===== config.mk =====
export PLATFORM = ihp-sg13g2
export DESIGN_NAME = hbif_cmd_engine
export DESIGN_NICKNAME = d
export VERILOG_FILES = /design/src/rtl/hbif_cmd_engine.sv
export SDC_FILE = /design/constraint.sdc
export NUM_CORES = 1
export LEC_CHECK = 0
export ABC_AREA = 1
export BUFFER_PORTS_ARGS = -buffer_cell sg13g2_buf_2
export CORE_ASPECT_RATIO = 1.75
export CORE_MARGIN = 20
export CORE_UTILIZATION = 59
export CTS_CLUSTER_DIAMETER = 200
export DETAILED_ROUTE_END_ITERATION = 10
export PLACE_DENSITY = 0.87
export SLEW_MARGIN = 0
export SYNTH_ARGS = -nofsm -noshare
export SYNTH_HDL_FRONTEND = slang
export SYNTH_SLANG_ARGS = --single-unit

===== constraint.sdc =====
create_clock -name clk_i -period 4.6 [get_ports clk_i]
set_clock_uncertainty 0.15 [all_clocks]
set_input_delay 0 -clock clk_i [delete_from_list [all_inputs] [get_ports clk_i]]
set_output_delay 0 -clock clk_i [all_outputs]
set_load 0.02 [all_outputs]

===== src/rtl/hbif_cmd_engine.sv =====
// Host command engine: parses UART read/write frames, runs one register-bus op per frame, replies one byte.
// Optional trailing XOR checksum byte per frame when HBIF_CHECKSUM_EN is defined.
module hbif_cmd_engine #(
    parameter int          ADDR_W       = 8,
    parameter int          TIMEOUT_CLKS = 65536,
    parameter logic [7:0]  ACK_BYTE     = 8'h06,
    parameter logic [7:0]  NAK_BYTE     = 8'h15
) (
    input  logic              clk_i,
    input  logic              rst_i,
    input  logic              en_i,
    input  logic              rx_valid_i,
    input  logic [7:0]        rx_data_i,
    output logic              tx_valid_o,
    output logic [7:0]        tx_data_o,
    input  logic              tx_ready_i,
    output logic              bus_req_o,
    output logic              bus_we_o,
    output logic [ADDR_W-1:0] bus_addr_o,
    output logic [7:0]        bus_wdata_o,
    input  logic              bus_gnt_i,
    input  logic              bus_rvalid_i,
    input  logic [7:0]        bus_rdata_i,
    output logic              overrun_o
);

    localparam logic [7:0] CMD_WRITE = 8'h57;
    localparam logic [7:0] CMD_READ  = 8'h52;
    localparam int         CNT_W     = $clog2(TIMEOUT_CLKS + 1);
    localparam logic [CNT_W-1:0] CNT_LAST = CNT_W'(TIMEOUT_CLKS - 1);
    localparam logic [CNT_W-1:0] CNT_MAX  = CNT_W'(TIMEOUT_CLKS);

    typedef enum logic [2:0] {
        S_IDLE, S_ADDR, S_DATA, S_CSUM, S_BUS, S_RWAIT, S_RESP
    } state_t;

    state_t             state_q, state_d;
    logic [CNT_W-1:0]   cnt_q, cnt_d;
    logic               we_q, we_d;
    logic [ADDR_W-1:0]  addr_q, addr_d;
    logic [7:0]         wdata_q, wdata_d;
    logic [7:0]         resp_q, resp_d;
    logic               ovr_q, ovr_d;
`ifdef HBIF_CHECKSUM_EN
    logic [7:0]         csum_q, csum_d;
`endif

    logic busy;
    logic frame_st;

    assign busy     = (state_q == S_BUS) || (state_q == S_RWAIT) || (state_q == S_RESP);
    assign frame_st = (state_q == S_ADDR) || (state_q == S_DATA) || (state_q == S_CSUM);

    always_ff @(posedge clk_i) begin
        if (rst_i) begin
            state_q <= S_IDLE;
            cnt_q   <= '0;
            we_q    <= 1'b0;
            addr_q  <= '0;
            wdata_q <= '0;
            resp_q  <= '0;
            ovr_q   <= 1'b0;
`ifdef HBIF_CHECKSUM_EN
            csum_q  <= '0;
`endif
        end else begin
            state_q <= state_d;
            cnt_q   <= cnt_d;
            we_q    <= we_d;
            addr_q  <= addr_d;
            wdata_q <= wdata_d;
            resp_q  <= resp_d;
            ovr_q   <= ovr_d;
`ifdef HBIF_CHECKSUM_EN
            csum_q  <= csum_d;
`endif
        end
    end

    always_comb begin
        state_d = state_q;
        cnt_d   = '0;
        we_d    = we_q;
        addr_d  = addr_q;
        wdata_d = wdata_q;
        resp_d  = resp_q;
        ovr_d   = ovr_q | (rx_valid_i & busy);
`ifdef HBIF_CHECKSUM_EN
        csum_d  = csum_q;
`endif
        case (state_q)
            S_IDLE: begin
                if (en_i && rx_valid_i) begin
`ifdef HBIF_CHECKSUM_EN
                    csum_d = rx_data_i;
`endif
                    if (rx_data_i == CMD_WRITE || rx_data_i == CMD_READ) begin
                        we_d    = (rx_data_i == CMD_WRITE);
                        state_d = S_ADDR;
                    end else begin
                        resp_d  = NAK_BYTE;
                        state_d = S_RESP;
                    end
                end
            end
            S_ADDR: begin
                if (rx_valid_i) begin
                    addr_d = rx_data_i[ADDR_W-1:0];
`ifdef HBIF_CHECKSUM_EN
                    csum_d  = csum_q ^ rx_data_i;
                    state_d = we_q ? S_DATA : S_CSUM;
`else
                    state_d = we_q ? S_DATA : S_BUS;
`endif
                end
            end
            S_DATA: begin
                if (rx_valid_i) begin
                    wdata_d = rx_data_i;
`ifdef HBIF_CHECKSUM_EN
                    csum_d  = csum_q ^ rx_data_i;
                    state_d = S_CSUM;
`else
                    state_d = S_BUS;
`endif
                end
            end
            S_CSUM: begin
`ifdef HBIF_CHECKSUM_EN
                if (rx_valid_i) begin
                    if (rx_data_i == csum_q) begin
                        state_d = S_BUS;
                    end else begin
                        resp_d  = NAK_BYTE;
                        state_d = S_RESP;
                    end
                end
`else
                state_d = S_IDLE;
`endif
            end
            S_BUS: begin
                if (bus_gnt_i) begin
                    if (we_q) begin
                        resp_d  = ACK_BYTE;
                        state_d = S_RESP;
                    end else if (bus_rvalid_i) begin
                        resp_d  = bus_rdata_i;
                        state_d = S_RESP;
                    end else begin
                        state_d = S_RWAIT;
                    end
                end
            end
            S_RWAIT: begin
                if (bus_rvalid_i) begin
                    resp_d  = bus_rdata_i;
                    state_d = S_RESP;
                end
            end
            S_RESP: begin
                if (tx_ready_i) begin
                    state_d = S_IDLE;
                end
            end
            default: state_d = S_IDLE;
        endcase

        // Frame collection: disable aborts, inter-byte silence longer than the limit drops the frame
        if (frame_st) begin
            if (!en_i) begin
                state_d = S_IDLE;
            end else if (!rx_valid_i) begin
                if (cnt_q != CNT_MAX) begin
                    cnt_d = cnt_q + 1'b1;
                end
                if (cnt_q >= CNT_LAST) begin
                    state_d = S_IDLE;
                end
            end
        end
    end

    always_comb begin
        tx_valid_o = (state_q == S_RESP);
        bus_req_o  = (state_q == S_BUS);
    end

    assign tx_data_o   = resp_q;
    assign bus_we_o    = we_q;
    assign bus_addr_o  = addr_q;
    assign bus_wdata_o = wdata_q;
    assign overrun_o   = ovr_q;

endmodule


==> impl_metrics.py, run 1 <==
metrics = {
    "layout": {
        "fin_nets": 422,
        "postLayoutCellArea_sq_um": 5430,
        "drive_gt1_share_pct": 16.3,
        "antenna_cells": 0,
        "fillerInstances": 241,
        "area_delta_synth_final_pct": 32.9,
        "fin_cells": 399,
        "final_common_cell": "buf_2",
        "most-common-layout-cells": "50 x buf_2, 47 x inv_1, 46 x dfrbpq_1, 46 x tiehi, 34 x nor3_1",
    },
    "power_and_ir_drop": {
        "p_per_area_nw_per_um2": 160,
        "max-vdd-ir-drop_mv": 1.59,
        "clockPowerShare_pct": 18.2,
        "p_seq_share_pct": 67.4,
        "sw_frac_of_total_pct": 19.5,
        "leakagePower_nw": 110,
        "combinationalPowerShare_pct": 14.4,
        "intPower_w": 0.000699,
        "switchingPower_w": 0.000169,
    },
    "min_path": {
        "min_path_type": "in -> reg",
        "hold_depth": 5,
    },
    "synth": {
        "ys_ff_latch": 46,
        "seq_area_frac_synth_pct": 55.1,
        "synth_area_leader_cell": "dfrbpq_1",
        "yosys.area.top_type_share_pct": 55.1,
        "ys.flop_type": "dfrbpq_1",
        "syn_area_per_cell_sq_um": 15.4,
        "synth_cell_types": 24,
        "ys.warnings.count": 1,
        "synth_cells": 266,
        "netlist_area_sq_um": 4090,
        "synth_area_leaders": "dfrbpq_1 55%, nor3_1 7.5%, a21oi_1 7.3%, inv_1 6.0%, o21ai_1 5.3%",
    },
    "clock_network": {
        "clk_latency_ns": 0.23,
        "root_buffer": "buf_4",
        "clockBufferDepth": 2,
        "clk_pin_slew_ns": 0.05,
        "cts-resized-gates": 0,
        "cts_sinks": 46,
        "htreeDepth": 3,
        "cts_tree": "built",
        "cts_buffers": 9,
    },
    "timing": {
        "slew_headroom_pct": 91.1,
        "setup_viol": 0,
        "slew_violations": 0,
        "max_slew.worst_pin.slew_ns": 0.222,
        "hold_viol": 0,
        "fmax_mhz": 422,
        "rsz0062_at_grt": "no",
        "fanout_violations": 0,
        "fin_setup_tns_ns": 0,
        "whs_ns": 0.0439,
        "period_needed_ns": 2.37,
        "min_period_over_period_pct": 51.6,
    },
    "floorplanning": {
        "die_area_sq_um": 15500,
        "coreArea_sq_um": 6600,
        "die_height_um": 150,
        "taps": 0,
        "die_w_um": 103,
        "num_io_pins": 51,
        "rows": 28,
        "start_util_pct": 61.9,
    },
    "critical_path": {
        "cpMostUsedCell": "dlygate4sd3_1",
        "crit_cells": 13,
        "required_ns": 4.57,
        "critical_path_buf_inv_count": 5,
        "worstSetupStartpointType": "primary input",
        "path_class": "in -> reg",
        "critPathMaxFanout": 7,
        "arrival_ns": 2.34,
        "crit_slowest_cell": "dlygate4sd3_1",
        "path_cells": "dlygate4sd3_1 > buf_2 > nor2b_1 > nand4_1 > nor2_1 > nor3_1 > nand4_1 > nand2_1 > buf_1 > nand3_1 > dlygate4sd3_1 > a21oi_1 > dlygate4sd3_1",
        "endpoint_kind": "flop",
        "ff2ff_path_depth": 8,
        "cp_top_family": "buffers and inverters",
        "critical_path.max_stage_delay_ns": 0.40,
    },
    "global_routing": {
        "grt_pass1_wl_um": 13900,
        "antenna_found_initial": 0,
        "grt.total_usage_pct": 8.50,
        "grt_max_degree": 9,
        "globalRouteOverflowTotal": 0,
        "grt_pass1_vias": 2108,
    },
    "detailed_routing": {
        "vias": 2243,
        "via_per_inst": 5.62,
        "finalWirelength_um": 8860,
        "drt_pass1_iterations": 4,
        "ant_nets": 0,
        "wl_per_cell_um": 22.2,
        "drtIter0Drc": 216,
        "drc": 0,
    },
    "placed_design": {
        "dp_cells": 363,
        "place_hpwl_um": 6190,
        "gp_congestion": 0.534,
        "dpl-instance-area_sq_um": 4880,
        "io_buffers": 50,
    },
    "job": {
        "max-cap-violations": 0,
    },
    "outcome": {
        "outcome": "finished, final reports clean",
    },
}
[area by class of cell]
cell class / instances / area (sq um) / area share [%]
Clock buffer: 9 / 131 / 2.40
Clock inverter: 2 / 10.9 / 0.200
Inverter: 46 / 252 / 4.64
Multi-Input combinational cell: 165 / 1520 / 27.9
Sequential cell: 46 / 2250 / 41.5
Tie cell: 46 / 334 / 6.14
Timing Repair Buffer: 85 / 934 / 17.2
[stage by stage]
step / worst slack (ns) / utilization (%) / total power (W)
floorplan: 3.07 / - / 0.000653
global placement: 2.95 / 74.0 / 0.000691
detailed placement: 2.88 / 74.0 / 0.000695
CTS: 2.31 / 82.3 / 0.000867
global route: 2.15 / 82.3 / 0.000900
finish: 2.23 / 82.3 / 0.000869
[power groups by stage]
stage	registers (W)	logic, W	clock network [W]
after floorplan	0.000601	0.0000519	0
after global placement	0.000590	0.000101	0
after detailed placement	0.000591	0.000104	0
after CTS	0.000584	0.000121	0.000161
after global routing	0.000586	0.000138	0.000175
final	0.000585	0.000125	0.000158
[worst paths after layout]
| path | end | from | slack [ns] |
|---|---|---|---|
| worst max-delay path | tx_data_o[2] | rx_data_i[6] | 2.23 |
| worst min-delay path | state_q[2] | tx_ready_i | 0.04 |
| worst max register to register | tx_data_o[2] | state_q[0] | 2.42 |
| worst min register to register | cnt_q[0] | cnt_q[0] | 0.13 |
[synthesized netlist by cell type, types with 2 or more instances]
cell,instances
nor2b_1,3
nor2_1,28
a21oi_1,33
dfrbpq_1,46
nand4_1,5
nand2_1,12
nor4_1,5
nand3_1,5
nor3_1,34
o21ai_1,24
a21o_1,4
buf_1,8
inv_1,45
mux2_1,2
nor3_2,3
[sequential cells by signal (all words and copies together) (netlist names)]
signal / flops
cnt_q: 17
tx_data_o: 8
bus_wdata_o: 8
state_q: 3
bus_we_o: 1
overrun_o: 1
bus_addr_o: 8
[routing by layer]
metal / wire length [um] / track usage (%) / up-vias / part of all wire, %
Metal5: 0 / 0 / - / 0
Metal4: 772 / 1.11 / 0 / 8.7
Metal3: 3030 / 9.31 / 102 / 34
Metal2: 5060 / 26.4 / 993 / 57
Metal1: - / - / 1148 / -
[cells by family (layout without fill, tap and decap cells)]
logic type / after synthesis / in the layout / share of synthesized area [%]
AO/OA/AOI/OAI: 63 / 63 / 14.5
XOR/XNOR: 2 / 2 / 0.710
other: 1 / 46 / 0.177
flip-flops: 46 / 46 / 55.1
AND/OR/NAND/NOR: 98 / 98 / 21.0
multiplexers: 2 / 2 / 0.887
buffers and inverters: 54 / 142 / 7.59
[repair_timing]
item                      4_1_cts  5_1_grt
hold endpoints to repair       31        0
setup buffers                   0        0
hold buffers                   25        0
[worst reg2reg max path, stage delays in order (launching register included)]
cell	delay [ns]
dfrbpq_1	0.24
inv_1	0.13
nand4_1	0.21
nand2_1	0.21
buf_1	0.19
nand3_1	0.09
dlygate4sd3_1	0.40
a21oi_1	0.07
dlygate4sd3_1	0.38
No activity file was read; power rests on OpenSTA's default activity.
==> run 2: changes to the inputs <==
--- a/config.mk
+++ b/config.mk
@@ -9,10 +9,10 @@
 export BUFFER_PORTS_ARGS = -buffer_cell sg13g2_buf_2
 export CORE_ASPECT_RATIO = 1.75
 export CORE_MARGIN = 20
-export CORE_UTILIZATION = 59
+export CORE_UTILIZATION = 55
 export CTS_CLUSTER_DIAMETER = 200
 export DETAILED_ROUTE_END_ITERATION = 10
-export PLACE_DENSITY = 0.87
+export PLACE_DENSITY = 0.82
 export SLEW_MARGIN = 0
 export SYNTH_ARGS = -nofsm -noshare
 export SYNTH_HDL_FRONTEND = slang
==> constraint.sdc (replaced) <==
create_clock -name clk_i -period 2.2 [get_ports clk_i]
set_clock_uncertainty 0.15 [all_clocks]
set_input_delay 0 -clock clk_i [delete_from_list [all_inputs] [get_ports clk_i]]
set_output_delay 0 -clock clk_i [all_outputs]
set_load 0.02 [all_outputs]
==> run 2 against run 1 <==
- worst hold slack worse by 0.0049 ns
- total power up 110%
- core utilization fell by 6.4 points
- clock power is 110% higher
- non-clock buffer count decreased by 2
- critical endpoint is now state_q[1]
- largest cell class unchanged
- highest routed layer unchanged
==> impl_metrics.py, run 2 (synthesis results as in run 1) <==
metrics = {
    "outcome": {
        "outcome": "finished, final reports clean",
    },
    "layout": {
        "postLayoutCellArea_sq_um": 5390,
        "most-common-layout-cells": "50 x buf_2, 47 x inv_1, 46 x dfrbpq_1, 46 x tiehi, 34 x nor3_1",
        "final_common_cell": "buf_2",
        "fin_nets": 420,
        "regMostFlops": "cnt_q",
        "antenna_cells": 0,
        "largest_reg_flops": 17,
        "area_delta_synth_final_pct": 31.9,
        "fillerInstances": 307,
        "drive_gt1_share_pct": 16.4,
    },
    "detailed_routing": {
        "vias": 2188,
        "ant_nets": 0,
        "metal3RoutedLength_um": 2870,
        "drt_pass1_iterations": 4,
        "via_per_inst": 5.51,
        "drc": 0,
        "wl_per_cell_um": 21.1,
        "finalWirelength_um": 8360,
        "wl_metal2_um": 4790,
        "wl_metal4_um": 703,
        "drtIter0Drc": 176,
    },
    "floorplanning": {
        "rows": 29,
        "taps": 0,
        "die_height_um": 154,
        "die_area_sq_um": 16200,
        "die_w_um": 105,
        "coreArea_sq_um": 7100,
        "num_io_pins": 51,
        "start_util_pct": 57.6,
    },
    "timing": {
        "setup_viol": 0,
        "hold_viol": 0,
        "slew_headroom_pct": 91.6,
        "fmax_mhz": 566,
        "max_slew.worst_pin.slew_ns": 0.211,
        "slew_violations": 0,
        "fanout_violations": 0,
        "min_period_over_period_pct": 80.4,
        "fin_setup_tns_ns": 0,
        "rsz0062_at_grt": "no",
        "period_needed_ns": 1.77,
    },
    "power_and_ir_drop": {
        "p_per_area_nw_per_um2": 333,
        "p_seq_share_pct": 68.1,
        "leakagePower_nw": 141,
        "clockPowerShare_pct": 18.1,
        "sw_frac_of_total_pct": 19.0,
        "combinationalPowerShare_pct": 13.7,
        "max-vdd-ir-drop_mv": 6.95,
        "intPower_w": 0.00145,
        "switchingPower_w": 0.000341,
    },
    "clock_network": {
        "root_buffer": "buf_4",
        "clk_pin_slew_ns": 0.04,
        "hold_buffers": 22,
        "cts_buffers": 9,
        "cts-resized-gates": 0,
        "htreeDepth": 3,
        "clk_latency_ns": 0.23,
        "clockBufferDepth": 2,
        "cts_sinks": 46,
        "cts_setup_buffers": 0,
        "cts_tree": "built",
    },
    "global_routing": {
        "globalRouteOverflowTotal": 0,
        "grt_pass1_wl_um": 12700,
        "grt.total_usage_pct": 7.42,
        "grt_pass1_vias": 1934,
        "antenna_found_initial": 0,
        "grt_max_degree": 9,
    },
    "min_path": {
        "hold-path-endpoint": "tx_data_o[1]",
        "min_from": "bus_gnt_i",
        "hold_depth": 6,
        "min_path_type": "in -> reg",
    },
    "placed_design": {
        "gp_congestion": 0.516,
        "place_hpwl_um": 6270,
        "io_buffers": 50,
        "dpl-instance-area_sq_um": 4890,
    },
    "critical_path": {
        "ff2ff_setup_slack_ns": 0.43,
        "endpoint_kind": "flop",
        "reg2reg_to": "state_q[1]",
        "ff2ff_path_depth": 9,
        "r2r-start": "cnt_q[0]",
        "arrival_ns": 1.72,
        "worstSetupStartpointType": "flop",
        "required_ns": 2.15,
        "path_class": "reg -> reg",
        "critPathMaxFanout": 4,
    },
    "job": {
        "max-cap-violations": 0,
    },
}
## run 2: cell types whose count changed in the layout (fill, tap and decap cells not counted)
cell,change
dlygate4sd3_1,-3
buf_1,+1
## run 2: cell type report
class                   count  area, sq um  area share (%)
clock buffers               9          131            2.42
clock inverters             2         10.9           0.202
inverters                  46          252            4.68
multi-input cells         165         1520            28.2
flip-flops and latches     46         2250            41.8
tie cells                  46          334            6.19
repair buffers             83          893            16.6
## run 2: power by group through the flow
stage / registers, W / logic, W / clock network (W)
3_5_place_dp: 0.00124 / 0.000220 / 0
6_report: 0.00122 / 0.000247 / 0.000325
5_1_grt: 0.00122 / 0.000271 / 0.000366
3_3_place_gp: 0.00123 / 0.000215 / 0
4_1_cts: 0.00122 / 0.000244 / 0.000337
2_1_floorplan: 0.00126 / 0.000109 / 0
## run 2: worst max-delay path by stage
stage	start	to	slack, ns	depth (start not counted)
2_1_floorplan	cnt_q[0]	cnt_q[16]	0.67	9
3_3_place_gp	cnt_q[0]	cnt_q[16]	0.54	9
3_5_place_dp	cnt_q[0]	state_q[1]	0.44	9
4_1_cts	cnt_q[0]	state_q[1]	0.43	9
5_1_grt	cnt_q[0]	state_q[1]	0.24	9
6_report	cnt_q[0]	state_q[1]	0.43	9
## run 2: worst max-delay path: stages (launching register included)
cell and delay [ns]:
dfrbpq_1 0.21, nand2_2 0.08, nor3_2 0.13, nand4_1 0.21, nor3_2 0.16, nand4_1 0.20, nor3_2 0.17, nand3_1 0.15
nand3_1 0.10, a21oi_1 0.09
## run 2: metrics by stage
step	hold slack (ns)	total power (W)	setup WS (ns)	util (%)	cells
6_report	0.0390	0.00179	0.432	75.9	397
5_1_grt	0.0384	0.00186	0.235	75.9	397
4_1_cts	0.0172	0.00180	0.432	75.9	397
3_5_place_dp	0.0404	0.00146	0.440	68.9	364
3_3_place_gp	0.0388	0.00145	0.542	68.9	364
2_1_floorplan	-0.0973	0.00137	0.670	-	311
## run 2: layer usage
layer	part of all wire, %	vias up	GRT usage (%)
Metal5	0	-	0
Metal4	8.4	0	0.451
Metal3	34	116	8.37
Metal2	57	929	22.8
Metal1	-	1143	-
==> run 3: changes to the inputs <==
==> constraint.sdc (replaced) <==
create_clock -name clk_i -period 1.7 [get_ports clk_i]
set_clock_uncertainty 0.15 [all_clocks]
set_input_delay 0 -clock clk_i [delete_from_list [all_inputs] [get_ports clk_i]]
set_output_delay 0 -clock clk_i [all_outputs]
set_load 0.02 [all_outputs]
==> run 3 against run 2 <==
- combinational power is 32% higher
- fmax is 7.3% higher
- design area is 1.9% higher
- highest routed layer unchanged
==> impl_metrics.py, run 3 (synthesis results as in run 1) <==
metrics = {
    "layout": {
        "regMostFlops": "cnt_q",
        "drive_gt1_share_pct": 17.4,
        "final_common_cell": "buf_2",
        "largest_reg_flops": 17,
        "postLayoutCellArea_sq_um": 5490,
        "area_delta_synth_final_pct": 34.3,
        "fillerInstances": 314,
        "utilization_pct": 77.3,
        "fin_cells": 409,
        "most-common-layout-cells": "53 x buf_2, 47 x inv_1, 46 x tiehi",
        "antenna_cells": 0,
        "fin_nets": 432,
    },
    "detailed_routing": {
        "drc": 0,
        "drt_pass1_iterations": 4,
        "drtIter0Drc": 184,
        "vias": 2277,
        "finalWirelength_um": 8860,
        "wl_per_cell_um": 21.7,
        "via_per_inst": 5.57,
        "ant_nets": 0,
    },
    "min_path": {
        "min_path_type": "in -> reg",
        "hold_depth": 5,
        "hold-path-endpoint": "state_q[2]",
        "min_from": "tx_ready_i",
    },
    "clock_network": {
        "cts_buffers": 9,
        "cts_tree": "built",
        "htreeDepth": 3,
        "clk_pin_slew_ns": 0.04,
        "clk_latency_ns": 0.23,
        "root_buffer": "buf_4",
        "cts_sinks": 46,
        "clockBufferDepth": 2,
    },
    "global_routing": {
        "grt_pass1_vias": 2043,
        "antenna_found_initial": 0,
        "grt_pass1_wl_um": 13400,
        "grt_max_degree": 9,
        "globalRouteOverflowTotal": 0,
        "grt.total_usage_pct": 7.75,
    },
    "timing": {
        "max_slew.worst_pin.slew_ns": 0.279,
        "slew_headroom_pct": 88.9,
        "rsz0062_at_grt": "yes",
        "min_period_over_period_pct": 97.0,
        "hold_viol": 0,
        "fanout_violations": 0,
        "slew_violations": 0,
        "setup_viol": 0,
        "fmax_mhz": 607,
        "period_needed_ns": 1.65,
    },
    "floorplanning": {
        "num_io_pins": 51,
        "start_util_pct": 57.6,
        "die_height_um": 154,
        "taps": 0,
        "die_w_um": 105,
        "die_area_sq_um": 16200,
        "coreArea_sq_um": 7100,
        "rows": 29,
    },
    "critical_path": {
        "ff2ff_path_depth": 11,
        "path_cells": "nand2_2 > nor3_2 > nand4_1 > buf_2 > nor3_2 > nand4_1 > nor3_2 > buf_1 > buf_1 > nor2_1 > nor3_1",
        "ff2ff_setup_slack_ns": 0.05,
        "required_ns": 1.65,
        "crit_slowest_cell": "dfrbpq_2",
        "worstSetupStartpointType": "flop",
        "critPathMaxFanout": 3,
        "path_class": "reg -> reg",
        "cp_top_family": "simple AND/OR/NAND/NOR gates",
        "reg2reg_to": "cnt_q[14]",
        "critical_path_buf_inv_count": 3,
        "arrival_ns": 1.60,
        "r2r-start": "cnt_q[0]",
        "cpMostUsedCell": "nor3_2",
        "endpoint_kind": "flop",
        "critical_path.max_stage_delay_ns": 0.20,
    },
    "outcome": {
        "outcome": "finished, final reports clean",
    },
    "placed_design": {
        "place_hpwl_um": 6370,
        "io_buffers": 50,
        "gp_congestion": 0.512,
        "dpl-instance-area_sq_um": 4920,
        "dp_cells": 368,
    },
    "power_and_ir_drop": {
        "leakagePower_nw": 131,
        "max-vdd-ir-drop_mv": 5.26,
        "p_seq_share_pct": 67.8,
        "p_per_area_nw_per_um2": 425,
        "switchingPower_w": 0.000455,
        "intPower_w": 0.00188,
        "clockPowerShare_pct": 18.3,
        "sw_frac_of_total_pct": 19.5,
        "combinationalPowerShare_pct": 14.0,
    },
    "job": {
        "max-cap-violations": 0,
    },
}
run 3: cell count changes in the layout (fill, tap and decap cells not counted), sizes merged:
cell,before,now
dlygate4sd3,22,21
dlygate4sd2,0,1
buf,70,82
run 3: power groups by stage:
stage                     Clock [W]  Combinational (W)  Sequential, W
after global placement            0           0.000279        0.00160
after CTS                  0.000437           0.000315        0.00158
final                      0.000427           0.000326        0.00158
after detailed placement          0           0.000286        0.00160
after global routing       0.000474           0.000357        0.00158
after floorplan                   0           0.000140        0.00163
run 3: how the worst max path moves through the flow:
stage                  to  depth (start not counted)          from
2_1_floorplan   cnt_q[16]                          9      cnt_q[0]
3_3_place_gp    cnt_q[16]                          9      cnt_q[0]
3_5_place_dp   state_q[2]                          9      cnt_q[0]
4_1_cts          bus_we_o                          9  rx_data_i[6]
5_1_grt        state_q[2]                         10      cnt_q[0]
6_report        cnt_q[14]                         11      cnt_q[0]
run 3: tightest hold or removal path: cells and delay by family:
| family | cells | cell delay (ns) |
|---|---|---|
| buffers and inverters | 1 | 0.05 |
| and+or+nand+nor | 2 | 0.15 |
| AOI/OAI and AO/OA | 2 | 0.17 |
run 3: cell type report:
| cell class | instances | area (sq um) | share of cell area (%) |
|---|---|---|---|
| multi-input cells | 165 | 1530 | 27.8 |
| inverters | 46 | 252 | 4.59 |
| flip-flops and latches | 46 | 2260 | 41.1 |
| clock buffers | 9 | 131 | 2.38 |
| clock inverters | 2 | 10.9 | 0.198 |
| repair buffers | 95 | 983 | 17.9 |
| tie cells | 46 | 334 | 6.08 |
run 3: per-layer routing:
layer | track usage (%) | up-vias | part of all wire (%) | routed length, um
Metal5 | 0 | - | 0 | 0
Metal4 | 1.14 | 0 | 7.8 | 690
Metal3 | 8.48 | 106 | 34 | 2990
Metal2 | 23.5 | 1003 | 58 | 5180
Metal1 | - | 1168 | - | -
run 3: metrics by stage:
stage / hold slack (ns) / total power (W) / setup TNS [ns] / setup WS, ns
finish: 0.0285 / 0.00234 / 0 / 0.0518
global route: 0.0224 / 0.00242 / -0.225 / -0.0567
CTS: 0.0106 / 0.00233 / 0 / 0.0320
detailed placement: 0.0377 / 0.00189 / 0 / 0.113
global placement: 0.0401 / 0.00188 / 0 / 0.165
floorplan: -0.0973 / 0.00177 / 0 / 0.170
run 3: what timing repair did:
action	in CTS	in global routing
setup buffers	0	8
hold endpoints to repair	34	0
setup endpoints to repair	0	13
resized for setup	0	5
hold buffers	22	0
